--- config.mk ---
export PLATFORM = asap7
export DESIGN_NAME = alu_share_arbiter
export DESIGN_NICKNAME = d
export VERILOG_FILES = /design/src/rtl/alu_share_arbiter.sv
export SDC_FILE = /design/constraint.sdc
export NUM_CORES = 1
export LEC_CHECK = 0
export ABC_AREA = 1
export BUFFER_PORTS_ARGS = -buffer_cell BUFx4_ASAP7_75t_R
export CORE_MARGIN = 1.5
export CORE_UTILIZATION = 48
export CORNER = TC
export CTS_CLUSTER_DIAMETER = 5
export DETAILED_ROUTE_END_ITERATION = 8
export GPL_ROUTABILITY_DRIVEN = 0
export PLACE_DENSITY = 0.77
export SLEW_MARGIN = 20
export SYNTH_ARGS = -nofsm -noshare
export SYNTH_HDL_FRONTEND = slang
export SYNTH_SLANG_ARGS = --single-unit
--- constraint.sdc ---
# times in ps, capacitances in fF
create_clock -name clk -period 400 [get_ports clk]
set_input_delay 80 -clock clk [delete_from_list [all_inputs] [get_ports clk]]
set_output_delay 80 -clock clk [all_outputs]
set_load 1 [all_outputs]
--- src/rtl/alu_share_arbiter.sv ---
// alu_share_arbiter: round-robin sharing of one combinational ALU between two requesters.
// Latency: request accepted in cycle N gives rsp_valid from cycle N+2; initiation interval 3 cycles.
// Backpressure: holds the response in RESP until the granted rsp_ready; no request accepted meanwhile.
// Optional feature macro ALU_ARB_ILLEGAL_CHK_EN adds rsp_err and squashes undefined ctrl codes.
module alu_share_arbiter #(
  parameter int XLEN  = 32,
  parameter int CNT_W = 16
) (
  input  logic             clk,
  input  logic             rst_n,
  input  logic             req0_valid,
  output logic             req0_ready,
  input  logic [XLEN-1:0]  req0_op1,
  input  logic [XLEN-1:0]  req0_op2,
  input  logic [3:0]       req0_ctrl,
  output logic             rsp0_valid,
  input  logic             rsp0_ready,
  input  logic             req1_valid,
  output logic             req1_ready,
  input  logic [XLEN-1:0]  req1_op1,
  input  logic [XLEN-1:0]  req1_op2,
  input  logic [3:0]       req1_ctrl,
  output logic             rsp1_valid,
  input  logic             rsp1_ready,
  output logic [XLEN-1:0]  rsp_result,
  output logic             rsp_zero,
`ifdef ALU_ARB_ILLEGAL_CHK_EN
  output logic             rsp_err,
`endif
  output logic [XLEN-1:0]  alu_op1,
  output logic [XLEN-1:0]  alu_op2,
  output logic [3:0]       alu_ctrl,
  input  logic [XLEN-1:0]  alu_result,
  input  logic             alu_zero,
  output logic             busy,
  output logic [CNT_W-1:0] op_count
);

  typedef enum logic [1:0] {S_IDLE, S_EXEC, S_RESP} state_t;

  state_t            state_q, state_d;
  logic              rr_ptr_q, rr_ptr_d;
  logic              grant_q, grant_d;
  logic [XLEN-1:0]   op1_q, op1_d;
  logic [XLEN-1:0]   op2_q, op2_d;
  logic [3:0]        ctrl_q, ctrl_d;
  logic [XLEN-1:0]   result_q, result_d;
  logic              zero_q, zero_d;
  logic [CNT_W-1:0]  cnt_q, cnt_d;
  logic              win;

`ifdef ALU_ARB_ILLEGAL_CHK_EN
  logic              err_q, err_d;
  logic              ctrl_legal;

  // Decode whether the latched ctrl is one of the seven defined ALU codes.
  always_comb begin
    case (ctrl_q)
      4'b0010, 4'b0110, 4'b0000, 4'b0001,
      4'b1000, 4'b0111, 4'b1001: ctrl_legal = 1'b1;
      default:                   ctrl_legal = 1'b0;
    endcase
  end

  assign rsp_err = err_q;
`endif

  // Arbitration, operand capture, result capture and response handshake.
  always_comb begin
    state_d    = state_q;
    rr_ptr_d   = rr_ptr_q;
    grant_d    = grant_q;
    op1_d      = op1_q;
    op2_d      = op2_q;
    ctrl_d     = ctrl_q;
    result_d   = result_q;
    zero_d     = zero_q;
    cnt_d      = cnt_q;
`ifdef ALU_ARB_ILLEGAL_CHK_EN
    err_d      = err_q;
`endif
    win        = 1'b0;
    req0_ready = 1'b0;
    req1_ready = 1'b0;
    rsp0_valid = 1'b0;
    rsp1_valid = 1'b0;
    case (state_q)
      S_IDLE: begin
        if (req0_valid || req1_valid) begin
          // Contention goes to the round-robin pointer; a lone requester always wins.
          win        = (req0_valid && req1_valid) ? rr_ptr_q : req1_valid;
          req0_ready = ~win;
          req1_ready = win;
          grant_d    = win;
          op1_d      = win ? req1_op1  : req0_op1;
          op2_d      = win ? req1_op2  : req0_op2;
          ctrl_d     = win ? req1_ctrl : req0_ctrl;
          state_d    = S_EXEC;
        end
      end
      S_EXEC: begin
        result_d = alu_result;
        zero_d   = alu_zero;
`ifdef ALU_ARB_ILLEGAL_CHK_EN
        err_d    = 1'b0;
        if (!ctrl_legal) begin
          result_d = '0;
          zero_d   = 1'b1;
          err_d    = 1'b1;
        end
`endif
        state_d  = S_RESP;
      end
      S_RESP: begin
        rsp0_valid = ~grant_q;
        rsp1_valid = grant_q;
        if (grant_q ? rsp1_ready : rsp0_ready) begin
          rr_ptr_d = ~grant_q;
          if (cnt_q != {CNT_W{1'b1}}) cnt_d = cnt_q + 1'b1;
          state_d  = S_IDLE;
        end
      end
      default: state_d = S_IDLE;
    endcase
  end

  // State and datapath registers; reset discards any in-flight operation.
  always_ff @(posedge clk or negedge rst_n) begin
    if (!rst_n) begin
      state_q  <= S_IDLE;
      rr_ptr_q <= 1'b0;
      grant_q  <= 1'b0;
      op1_q    <= '0;
      op2_q    <= '0;
      ctrl_q   <= 4'b0000;
      result_q <= '0;
      zero_q   <= 1'b0;
      cnt_q    <= '0;
`ifdef ALU_ARB_ILLEGAL_CHK_EN
      err_q    <= 1'b0;
`endif
    end else begin
      state_q  <= state_d;
      rr_ptr_q <= rr_ptr_d;
      grant_q  <= grant_d;
      op1_q    <= op1_d;
      op2_q    <= op2_d;
      ctrl_q   <= ctrl_d;
      result_q <= result_d;
      zero_q   <= zero_d;
      cnt_q    <= cnt_d;
`ifdef ALU_ARB_ILLEGAL_CHK_EN
      err_q    <= err_d;
`endif
    end
  end

  assign alu_op1    = op1_q;
  assign alu_op2    = op2_q;
  assign alu_ctrl   = ctrl_q;
  assign rsp_result = result_q;
  assign rsp_zero   = zero_q;
  assign busy       = (state_q != S_IDLE);
  assign op_count   = cnt_q;

endmodule

# After elaboration in Yosys (flattened, before gate mapping)
# Cells that the tools add are included.
# Widths: inputs -> output; s select.
[op_classes] n_eq_ne=5 add_sub_neg=1 mux=14 reduce_logical=8 n_bitwise=2
[ops] operator="$mux 32" count=2
[ops] operator="$add 16x1->16 const B" count=1
[ops] operator="$ne 16x16->1 const B" count=1
[ops] operator="$mux 1" count=8
[ops] operator="$pmux 2 s3" count=1
[ops] operator="$reduce_and 2->1" count=3
[ops] operator="$mux 2" count=2
[ops] operator="$mux 4" count=1
[ops] operator="$ne 2x2->1 const B" count=2
[ops] operator="$reduce_and 3->1" count=1
[ops] operator="$eq 2x1->1 const B" count=1
[ops] operator="$eq 2x2->1 const B" count=1
[ops] operator="$logic_not 2->1" count=1
[ops] operator="$not 1->1" count=2
[ops] operator="$reduce_bool 2->1" count=1
[ops] operator="$logic_and 1x1->1" count=1
[ops] operator="$logic_or 1x1->1" count=1
[totals] inputBits=175 out_inout_bits=122 ff_bits=121 elab_cells=39

# Longest topological paths before layout
# Gate-level depths: netlist of run 1.
[depth] ltp_word=5 depth_mapped=8

# Worst setup path before layout of run 1
# OpenSTA, ideal clock, no wires.
[synth_timing] kind="reg-to-reg" startpoint="reg cnt_q[1] (netlist: op_count[1])" endpoint="reg cnt_q[7] (netlist: op_count[7])" path_stages_with_launch=8 t_required_ps=371.8 synth_period_minus_slack_ps=294.1 slack_ps=105.9 arrival_ps=266.0 path_cell_list="DFFASRHQNx1 > NOR2x2 > NAND2x2 > NOR2x2 > AOI21x1 > BUFx6f > NAND2x2 > OAI21x1"
[synth_between] elab_chain_cells=2 word_cells_on_any_way=3
[synth_rtl] item="start, declared" line="49" rtl="logic [CNT_W-1:0] cnt_q, cnt_d;"
[synth_rtl] item="start signal, assigned" line="151" rtl="cnt_q <= cnt_d;"
[synth_rtl] item="branches (longest 2 deep; another with $add 16x1->16)"
# Several ways; the timed one is not identified.
# A chain may end at the register's enable or synchronous reset.

# Worst setup path in the final report of run 1
[layout_timing] startpoint="reg state_q[1]" endpoint="out req0_ready"
[layout_between] elab_chain_cells=2
[layout_rtl] item="start, declared" line="41" rtl="state_t state_q, state_d;"
[layout_rtl] item="start signal, assigned" line="143" rtl="state_q <= state_d;"
[layout_rtl] item="$logic_not 2->1" line="87" rtl="case (state_q)"
[layout_rtl] item="$mux 1" line="87"
[layout_rtl] item="end, declared" line="12" rtl="output logic req0_ready,"
# No other way between the ends.

==> impl_summary.md, run 1 <==
Run
The max-cap violation count is 0.

Finish
The layout overhead on the synthesized area is 46.9%. The most common cell after layout, fill and taps aside is BUFx4_ASAP7_75t_R. The final-stage net count is 1195.

Cells with a size suffix above 1 make up 35.2% of the layout. The share of the core filled with cells is 72.9%. Once layout is done, the placed cells without fillers occupy 131 µm².

The number of inserted diodes is 0. The library cells used most frequently in the layout, excluding fill and tap cells, are 297 x BUFx4_ASAP7_75t_R, 125 x INVx1_ASAP7_75t_R, 121 x DFFASRHQNx1_ASAP7_75t_R, 121 x TIEHIx1_ASAP7_75t_R, 100 x NOR2x1_ASAP7_75t_R.

Clock network
TritonCTS built the clock tree. The total CTS buffers is 17. The count of H-tree levels built during CTS is 4. The post-CTS setup buffer count is 0. The number of resized instances in the post-cts repair step is 0. The number of sinks on the clock net is 121.

The CTS root buffer is BUFx4_ASAP7_75t_R. The clock-pin transition on the worst setup and hold timing paths is 16 ps. The number of buffers on the longest clock path is 2. The number of buffers added to fix hold violations after cts is 0. The clock latency on the worst-skew pair is 84 ps.

Global routing
Global routing used 11.2% of the available tracks. The largest net degree at the start of global routing is 71. The remaining global-route overflow is 0. The first global-routing pass estimated 3870 µm of wire. The number of global-route vias before repair is 6781.

Critical path
STA classifies the critical path endpoint as a primary output. The classification of the worst setup path is register to primary output. The signal on the critical path passes through NAND2x2 -> NOR2x2 -> NAND2x1 -> INVx2 -> BUFx4. Grouping stages by cell kind, the critical path spends the most delay in flip-flops. The largest fanout on the critical path is 12. The critical path contains buffers and inverters numbering 2 combined.

The maximum cell stage delay along the critical path is 97 ps. STA classifies the critical path startpoint as a register. At the worst endpoint, the required time is 320 ps.

The worst endpoint data arrival time is 291 ps. The cell with the largest stage delay on the worst path is DFFASRHQNx1_ASAP7_75t_R.

STA
Between clock sinks in the finished design, the worst skew comes to 5.37 ps. The transition time of the tightest slew-check pin is 202 ps. After layout, the worst path uses 92.8% of the clock period. Setup repair after global routing left no endpoint under its margin. Setup violations remaining at the end of the flow were counted as 0.

The worst path meets setup with 28.8 ps of slack. Derived from the worst setup path, the maximum achievable clock frequency is 2690 MHz. Hold timing on the final database bottoms out at a slack of 6.07 ps. After routing, the total negative slack on setup checks comes to 0 ps. The final count of pins violating max slew is 0. After layout, the minimum clock period comes to 371 ps.

The number of failing hold endpoints at the final stage came to 0. The worst slew margin relative to its limit is 37.0%.

Hold path
In this run the worst hold path is classified as input pin to async pin.

Detailed routing
The pre-antenna-repair detailed-routing pass consisted of 4 iterations. The highest metal layer with signal wires is M5. The first-iteration detailed-routing DRC count is 228. Summed over all nets, wire length on M4 after detailed routing comes to 396 µm. Summed over all nets, wire length on M3 after detailed routing comes to 1040 µm. Dividing the detail-routed wire length by the instance count gives 2.27 µm. Once detail routing completed, the nets flagged for antenna violations numbered 0.

In the final routing, the length of wire on M2 measures 819 µm. After detailed routing, the number of remaining DRC violations is 0. The detailed router placed 7271 vias in this run. After detailed routing, the number of vias per cell comes to 6.43. The total routed wirelength is 2570 µm.

Synthesis
For this run, the number of Yosys warnings is 1. Counting flops and latches in the post-synthesis netlist gives 121. The average cell area after synthesis is 0.147 µm². The number of distinct library cell variants in the gate-level netlist after synthesis is 23.

Counting every instance in the synthesized netlist gives 607. The register area share after synthesis is 51.6%. The post-synthesis cell area is 88.9 µm².

Power
In this run the static leakage power is 0.0937 µW. The worst-case vdd ir drop is 7320 µV. The total power density per cell area is 16000 nW/µm².

Die
The floorplan die height is 16.6 µm. The initial utilization of the core area, before any placement, comes to 49.6%. The I/O pin count is 297.

The core area is 179 µm². The x dimension of the die is 16.6 µm. The area enclosed by the die boundary is 276 µm².

The number of cell rows is 49.

Placed design
Summing all placed instances gives a cell area of 126 µm². OpenSTA, run right after detailed placement, puts the worst setup slack at 93.1 ps. The total half-perimeter wirelength after legalization and detailed placement is 2010 µm. The number of buffers added on ports is 296.

Outcome
The flow ran to the end, and the final reports show no timing, DRC or antenna violations.
-- where the power goes --
| group | internal (µW) | total (µW) | switching, µW |
|---|---|---|---|
| registers | 594 | 717 | 124 |
| logic | 546 | 995 | 449 |
| clock network | 219 | 383 | 164 |
-- state kept, by name, summed over array words and instances (netlist names) --
signal	cells
state_q	2
op_count	16
alu_op1	32
grant_q	1
rr_ptr_q	1
rsp_result	32
alu_op2	32
alu_ctrl	4
rsp_zero	1
-- synth_stat cells --
library cell             instances  share of area [%]
DFFASRHQNx1_ASAP7_75t_R        121                 52
NAND2x2_ASAP7_75t_R              6               0.98
NOR2x2_ASAP7_75t_R               3               0.49
OR3x1_ASAP7_75t_R                2               0.20
INVx2_ASAP7_75t_R                3               0.20
AND2x2_ASAP7_75t_R               3               0.30
NAND2x1_ASAP7_75t_R             33                3.2
INVx1_ASAP7_75t_R              125                6.1
AO221x1_ASAP7_75t_R             68                 11
BUFx3_ASAP7_75t_R                2               0.20
AND4x1_ASAP7_75t_R               1               0.11
BUFx2_ASAP7_75t_R               28                2.3
BUFx6f_ASAP7_75t_R               4               0.66
AO21x1_ASAP7_75t_R              34                3.3
AOI22x1_ASAP7_75t_R              1               0.16
XOR2x2_ASAP7_75t_R               9                1.6
TIEHIx1_ASAP7_75t_R              1              0.049
NAND3x1_ASAP7_75t_R              5               0.90
NOR2x1_ASAP7_75t_R             100                9.8
NOR3x1_ASAP7_75t_R               1               0.18
OAI21x1_ASAP7_75t_R             17                2.2
AOI21x1_ASAP7_75t_R              6               0.79
AND3x1_ASAP7_75t_R              34                3.3
-- area by class of cell --
class / instances / area [µm²]
clock buffers: 20 / 3.95
clock inverters: 12 / 1.09
fillers: 1004 / 48.7
inverters: 128 / 5.64
multi-input cells: 323 / 34.6
flip-flops and latches: 121 / 45.9
well taps: 98 / 2.86
tie cells: 121 / 5.29
repair buffers: 308 / 31.4
-- logic make-up after synthesis --
| logic type | after synthesis | share of synthesized area (%) |
|---|---|---|
| simple gates | 188 | 19.6 |
| buf+inv | 162 | 9.49 |
| compound gates | 126 | 17.7 |
| flops | 121 | 51.6 |
| xor+xnor | 9 | 1.62 |
| other cells | 1 | 0.0492 |
-- routing by layer --
layer | track usage (%) | up-vias
M6 | 0 | 0
M4 | 7.23 | 217
M7 | 0 | -
M1 | - | 2681
M2 | 22.2 | 3770
M5 | 8.14 | 0
M3 | 18.8 | 603
-- worst register-to-register path, stage delays in order (launching register included) --
cell and delay (ps):
DFFASRHQNx1_ASAP7_75t_R 97, NAND2x2_ASAP7_75t_R 38, NOR2x2_ASAP7_75t_R 20, NAND2x1_ASAP7_75t_R 16, INVx2_ASAP7_75t_R 9, BUFx3_ASAP7_75t_R 59
AO221x1_ASAP7_75t_R 73
-- final timing paths --
| kind | startpoint | end | slack [ps] | cells past startpoint |
|---|---|---|---|---|
| max | state_q[1] | req0_ready | 29 | 5 |
| min | rst_n | alu_op1[2] | 6 | 1 |
| max reg2reg | state_q[1] | alu_op2[23] | 80 | 6 |
| min reg2reg | op_count[15] | op_count[15] | 56 | 1 |
| max in group asynchronous | rst_n | alu_op1[9] | 253 | 2 |
| min in group clk | rsp1_ready | rr_ptr_q | 14 | 2 |
-- metrics by stage --
stage / power [µW] / instances
2_1_floorplan: 1310 / 727
3_3_place_gp: 1720 / 1099
3_5_place_dp: 1720 / 1099
4_1_cts: 2110 / 1131
5_1_grt: 2170 / 1131
6_report: 2100 / 1131
No activity file was read; power rests on OpenSTA's default activity.
==> run 2: changes to the inputs <==
Settings changed: CORE_MARGIN 1.5 to 1.2, CORE_UTILIZATION 48 to 45, PLACE_DENSITY 0.77 to 0.76, SETUP_SLACK_MARGIN from default to 2.0.
Clock period 400 ps to 316 ps, I/O delays scaled along.
==> impl_summary.md, run 2 (synthesis gave the netlist of run 1 again) <==
Outcome
Status: finished clean (unchanged).

Detailed routing
The first-iteration detailed-routing DRC count is 269 (was 228). The total routed wirelength is 2450 µm (was 2570 µm). The final routed wire length divided by cell count is 2.15 µm (was 2.27 µm). The number of vias per cell after detailed routing is 6.40 (was 6.43). The antenna violation net count after detailed routing is 0 (unchanged). The number of optimization iterations in the first detailed-route pass is 4 (unchanged). The total number of vias came to 7313 (was 7271). The remaining design rule violation count was 0 (unchanged).

Clock network
The number of sinks on the clock net is 121 (unchanged). The clock latency on the worst-skew pair was 82 ps (was 84 ps). The count of H-tree levels built during CTS is 4 (unchanged). The clock-pin transition on the worst setup and hold timing paths is 14 ps (was 16 ps).

The CTS root buffer is BUFx4_ASAP7_75t_R (unchanged). The clock tree from TritonCTS is done (unchanged). The number of buffers on the longest clock path came to 2 (unchanged). The total CTS buffers is 17 (unchanged).

STA
The final period utilization is 98.4%. Setup repair after global routing missed its margin: yes (was no). The number of failing hold endpoints at the final stage is 0 (unchanged). The worst slew margin relative to its limit is 47.0% (was 37.0%).

The final worst clock skew is 5.11 ps (was 5.37 ps). The final count of pins violating max slew was 0 (unchanged). The transition time of the tightest slew-check pin is 170 ps (was 202 ps). The worst slack on hold paths came to 7.61 ps (was 6.07 ps). The routed design could run at a clock period as short as 311 ps. The final setup violation count is 0 (unchanged).

The timing-limited maximum frequency is 3220 MHz. The minimum setup slack in the final design was 5.04 ps (was 28.8 ps).

Die
The floorplan die height is 16.5 µm (was 16.6 µm). The I/O pin count came to 297 (unchanged). The number of cell rows is 51 (was 49). The starting utilization of the core area is 46.2% (was 49.6%). The core area is 193 µm² (was 179 µm²). The x dimension of the die is 16.5 µm (was 16.6 µm). The area enclosed by the die boundary is 271 µm² (was 276 µm²).

Power
The switching power is 907 µW (was 737 µW). The total power density per cell area was 20400 nW/µm² (was 16000 nW/µm²). The share of total power consumed by net switching came to 33.6% (was 35.2%). The cell internal power dissipation was 1790 µW (was 1360 µW). The total leakage power is 0.0962 µW (was 0.0937 µW).

The share of total power in the clock network was 18.2% (was 18.3%). The worst-case vdd ir drop is 7880 µV (was 7320 µV). The proportion of power drawn by flip-flops and latches is 33.2% (was 34.2%).

The logic gate share of total power is 48.6% (was 47.5%).

Finish
Top library cells by usage in the layout, fill and taps aside: 295 x BUFx4_ASAP7_75t_R, 125 x INVx1_ASAP7_75t_R, 121 x DFFASRHQNx1_ASAP7_75t_R, 121 x TIEHIx1_ASAP7_75t_R, 99 x NOR2x1_ASAP7_75t_R (was 297 x BUFx4_ASAP7_75t_R, 125 x INVx1_ASAP7_75t_R, 121 x DFFASRHQNx1_ASAP7_75t_R, 121 x TIEHIx1_ASAP7_75t_R, 100 x NOR2x1_ASAP7_75t_R). The number of inserted diodes is 0 (unchanged). The most common cell after layout, fill and taps aside is BUFx4_ASAP7_75t_R (unchanged). The cell area after layout is 132 µm² (was 131 µm²). The layout overhead on the synthesized area is 48.7% (was 46.9%). The share of post-route cells with drive strength above 1 is 35.9% (was 35.2%). The footprint of the multi-input gates is 34.7 µm² (was 34.6 µm²). The total area of sequential cells is 45.9 µm² (unchanged).

The final-stage net count is 1207 (was 1195). The share of the core filled with cells is 68.7% (was 72.9%). The number of filler instances in the final layout is 1049 (was 1004).

Run
The max-cap violation count is 0 (unchanged).

Critical path
The worst endpoint data arrival time was 248 ps (was 291 ps). The classification of the worst setup path is register to primary output (unchanged). The kind of capture point of the worst setup path is a primary output (unchanged).

The worst flop-to-flop path endpoint is rsp_result[7] (was alu_op2[23]). The length in cells of the worst reg-to-reg path is 7 (was 6). The largest fanout on the critical path came to 4 (was 12). The setup slack of the most critical reg-to-reg path came to 26 ps (was 80 ps). The startpoint type of the worst setup path is a register (unchanged). The required time at the endpoint of the critical path came to 253 ps (was 320 ps). The launch point of the worst reg-to-reg path is state_q[0] (was state_q[1]).

Global routing
The remaining global-route overflow is 0 (unchanged). The number of global-route vias before repair is 6793 (was 6781). The first-pass GRT wire length came to 3640 µm (was 3870 µm). The largest net degree at the start of global routing came to 71 (unchanged).

The overall track demand over capacity in global routing was 10.8% (was 11.2%).

Placed design
The total half-perimeter wirelength after legalization and detailed placement came to 1870 µm (was 2010 µm). The post-detailed-placement cell area came to 126 µm² (about the same). The number of buffers added on ports is 296 (unchanged). The placement-stage worst setup slack was 31.7 ps (was 93.1 ps).

Hold path
The path type of the worst min-delay path is input pin to async pin (unchanged).
-- run 2: power groups by stage --
| stage | Sequential, µW | Clock, µW | Combinational (µW) |
|---|---|---|---|
| floorplan | 888 | 0 | 775 |
| global placement | 903 | 0 | 1280 |
| detailed placement | 906 | 0 | 1290 |
| CTS | 897 | 495 | 1320 |
| global route | 909 | 510 | 1380 |
| finish | 896 | 491 | 1310 |
-- run 2: layout make-up --
| cell class | count | area share (%) |
|---|---|---|
| Clock buffer | 27 | 3.77 |
| Inverter | 128 | 4.27 |
| Multi-Input combinational cell | 323 | 26.2 |
| Sequential cell | 121 | 34.7 |
| Tap cell | 102 | 2.25 |
| Tie cell | 121 | 4.00 |
| Timing Repair Buffer | 320 | 24.8 |
-- run 2: worst max path at each step --
stage	start	cells past startpoint	slack, ps	endpoint
floorplan	op_count[1]	7	22	op_count[7]
global placement	op_count[1]	7	36	op_count[11]
detailed placement	op_count[1]	7	32	op_count[11]
CTS	state_q[1]	3	1	req1_ready
global route	state_q[1]	5	-7	req0_ready
finish	state_q[1]	5	5	req0_ready
-- run 2: what timing repair did --
action,4_1_cts,5_1_grt
gates resized for setup,3,2
setup buffers,7,1
pin swaps,4,0
endpoints found under the hold margin,31,0
endpoints found under the setup margin,4,4
hold buffers,2,0
-- run 2: metrics by stage --
stage / power [µW] / std cells / TNS [ps]
after floorplan: 1660 / 727 / 0
after global placement: 2180 / 1105 / 0
after detailed placement: 2190 / 1105 / 0
after CTS: 2710 / 1141 / 0
after global routing: 2800 / 1142 / -11.8
final: 2700 / 1142 / 0
-- run 2: routing by layer --
layer	vias to the layer above	wire length [µm]	track usage [%]
M2	3792	781	23.0
M3	592	1020	18.8
M4	229	384	5.92
M7	-	0	0
M6	0	0	0
M5	0	271	6.60
M1	2700	-	-
-- run 2: critical path, cell delays in order, from the launching register on --
cell                     delay (ps)
DFFASRHQNx1_ASAP7_75t_R          76
NAND2x2_ASAP7_75t_R              30
NOR2x2_ASAP7_75t_R               15
NAND2x1_ASAP7_75t_R              17
INVx2_ASAP7_75t_R                11
BUFx6f_ASAP7_75t_R               18
==> run 3: changes to the inputs <==
Settings changed: SETUP_SLACK_MARGIN 2.0 to 40.0.
==> impl_summary.md, run 3 (synthesis gave the netlist of run 1 again) <==
Detailed routing
The remaining design rule violation count is 0 (unchanged). The first-iteration detailed-routing DRC count is 271 (was 269). The total routed wirelength is 2570 µm (was 2450 µm). The total number of vias is 7539 (was 7313). The number of optimization iterations in the first detailed-route pass is 4 (unchanged). The antenna violation net count after detailed routing is 0 (unchanged). The final routed wire length divided by cell count is 2.15 µm (about the same).

The number of vias per cell after detailed routing is 6.28 (was 6.40).

Critical path
The required time at the endpoint of the critical path came to 253 ps (about the same). The launch point of the critical path was state_q[0] (was state_q[1]). The length in cells of the worst reg-to-reg path is 7 (unchanged). The worst endpoint data arrival time is 239 ps (was 248 ps). The largest fanout on the critical path came to 3 (was 4). The startpoint type of the worst setup path is a register (unchanged).

The setup slack of the most critical reg-to-reg path was 39 ps (was 26 ps). Cell-by-cell trace of the critical path: BUFx3 -> NAND2x2 -> NOR2x1 -> BUFx4f (was NAND2x2 -> NOR2x2 -> NAND2x1 -> INVx2 -> BUFx6f). The launch point of the worst reg-to-reg path is op_count[8] (was state_q[0]). The number of buffer and inverter instances along the worst setup path is 2 (unchanged).

The kind of capture point of the worst setup path was a primary output (unchanged). The classification of the worst setup path was register to primary output (unchanged). The dominant delay contributor by cell family on the critical path is flip-flops (unchanged). The cell with the largest stage delay on the worst path was DFFASRHQNx1_ASAP7_75t_R (unchanged).

The worst flop-to-flop path endpoint is op_count[11] (was rsp_result[7]). The maximum cell stage delay along the critical path came to 70 ps (was 76 ps).

Die
The area enclosed by the die boundary is 271 µm² (unchanged). The I/O pin count is 297 (unchanged). The x dimension of the die is 16.5 µm (unchanged). The core area came to 193 µm² (unchanged). The starting utilization of the core area is 46.2% (unchanged). The number of cell rows came to 51 (unchanged). The floorplan die height was 16.5 µm (unchanged).

Clock network
The number of sinks on the clock net is 121 (unchanged). The clock-pin transition on the worst setup and hold timing paths was 16 ps (was 14 ps). The clock tree from TritonCTS was done (unchanged). The clock latency on the worst-skew pair is 83 ps (was 82 ps). The number of buffers on the longest clock path is 2 (unchanged). The total CTS buffers is 17 (unchanged). The count of H-tree levels built during CTS is 4 (unchanged). The CTS root buffer is BUFx4_ASAP7_75t_R (unchanged).

Finish
The number of inserted diodes is 0 (unchanged). The most common cell after layout, fill and taps aside is BUFx4_ASAP7_75t_R (unchanged). The share of post-route cells with drive strength above 1 was 40.5% (was 35.9%).

The final-stage net count came to 1260 (was 1207). The layout overhead on the synthesized area is 56.2% (was 48.7%). Top library cells by usage in the layout, fill and taps aside: 290 x BUFx4_ASAP7_75t_R, 121 x DFFASRHQNx1_ASAP7_75t_R, 121 x TIEHIx1_ASAP7_75t_R (was 295 x BUFx4_ASAP7_75t_R, 125 x INVx1_ASAP7_75t_R, 121 x DFFASRHQNx1_ASAP7_75t_R, 121 x TIEHIx1_ASAP7_75t_R, 99 x NOR2x1_ASAP7_75t_R). The number of filler instances in the final layout came to 980 (was 1049).

STA
The final worst clock skew is 5.68 ps (was 5.11 ps). The setup total negative slack was 0 ps (unchanged). Setup repair after global routing missed its margin: yes (unchanged). The final count of pins violating max slew is 0 (unchanged). The number of failing hold endpoints at the final stage was 0 (unchanged).

The shortest period the worst path allows is 302 ps (was 311 ps). The final setup violation count is 0 (unchanged). The transition time of the tightest slew-check pin is 135 ps (was 170 ps).

The final period utilization was 95.5% (was 98.4%). The minimum setup slack in the final design was 14.2 ps (was 5.04 ps). The worst slew margin relative to its limit was 58.0% (was 47.0%). The timing-limited maximum frequency was 3310 MHz (was 3220 MHz).

Global routing
The first-pass GRT wire length is 3740 µm (was 3640 µm). The number of global-route vias before repair is 6959 (was 6793). The largest net degree at the start of global routing is 71 (unchanged).

The remaining global-route overflow is 0 (unchanged). The overall track demand over capacity in global routing came to 11.1% (was 10.8%).

Placed design
The number of buffers added on ports is 296 (unchanged). The total half-perimeter wirelength after legalization and detailed placement is 1880 µm (was 1870 µm). The placement-stage worst setup slack is 34.7 ps (was 31.7 ps).

Hold path
The path type of the worst min-delay path was input pin to async pin (unchanged).

Power
The worst-case vdd ir drop was 6220 µV (was 7880 µV). The total power density per cell area was 20600 nW/µm² (was 20400 nW/µm²). The total leakage power is 0.108 µW (was 0.0962 µW).

Outcome
Status: finished clean (unchanged).

Run
The max-cap violation count is 0 (unchanged).
==> run 3: repair_timing <==
item	CTS	global route
hold buffers	2	0
gates cloned	0	3
resized for setup	15	30
setup buffers	27	28
hold endpoints to repair	4	0
setup endpoints to repair	20	120
pin swaps	5	13
==> run 3: worst max-delay path by stage <==
stage | to | slack, ps | cells past startpoint
after CTS | rsp1_valid | 9 | 5
after global routing | rsp1_valid | 5 | 5
after floorplan | op_count[7] | 24 | 7
after global placement | op_count[11] | 37 | 7
after detailed placement | op_count[11] | 35 | 7
final | rsp1_valid | 14 | 4
==> run 3: per-stage QoR <==
step | util, % | cells | area (µm²) | total power, µW | hold WS, ps
after floorplan | - | 727 | 94.2 | 1660 | 42.0
after global placement | 65.7 | 1108 | 126 | 2180 | 56.2
after detailed placement | 65.7 | 1108 | 126 | 2190 | 56.5
after CTS | 70.0 | 1169 | 135 | 2770 | 8.35
after global routing | 72.1 | 1200 | 139 | 2970 | 5.84
final | 72.1 | 1200 | 139 | 2860 | 8.50
==> run 3: final cells by class <==
type | count | area [µm²] | share of cell area [%]
Timing Repair Buffer | 373 | 38.6 | 27.8
Inverter | 128 | 5.80 | 4.18
Multi-Input combinational cell | 323 | 35.1 | 25.2
Tie cell | 121 | 5.29 | 3.81
Clock buffer | 24 | 4.71 | 3.39
Sequential cell | 121 | 45.9 | 33.0
Clock inverter | 8 | 0.656 | 0.472
Tap cell | 102 | 2.97 | 2.14
==> run 3: power by group <==
part,internal (µW),total [µW],switching [µW]
clock,315,511,195
sequential,752,892,141
combinational,828,1460,631
total,1900,2860,967
==> run 3: worst reg2reg max path: cells and delay by family, from the launching register on <==
family | cells | stage delay (ps)
compound gates | 2 | 38
buf+inv | 1 | 41
flops | 1 | 76
simple gates | 4 | 100
==> run 3: per-layer routing <==
layer	vias up	track usage [%]	routed length (µm)
M7	-	0	0
M6	0	0	0
M5	0	6.71	269
M4	215	5.71	391
M3	655	19.3	1100
M2	3858	23.8	814
M1	2811	-	-
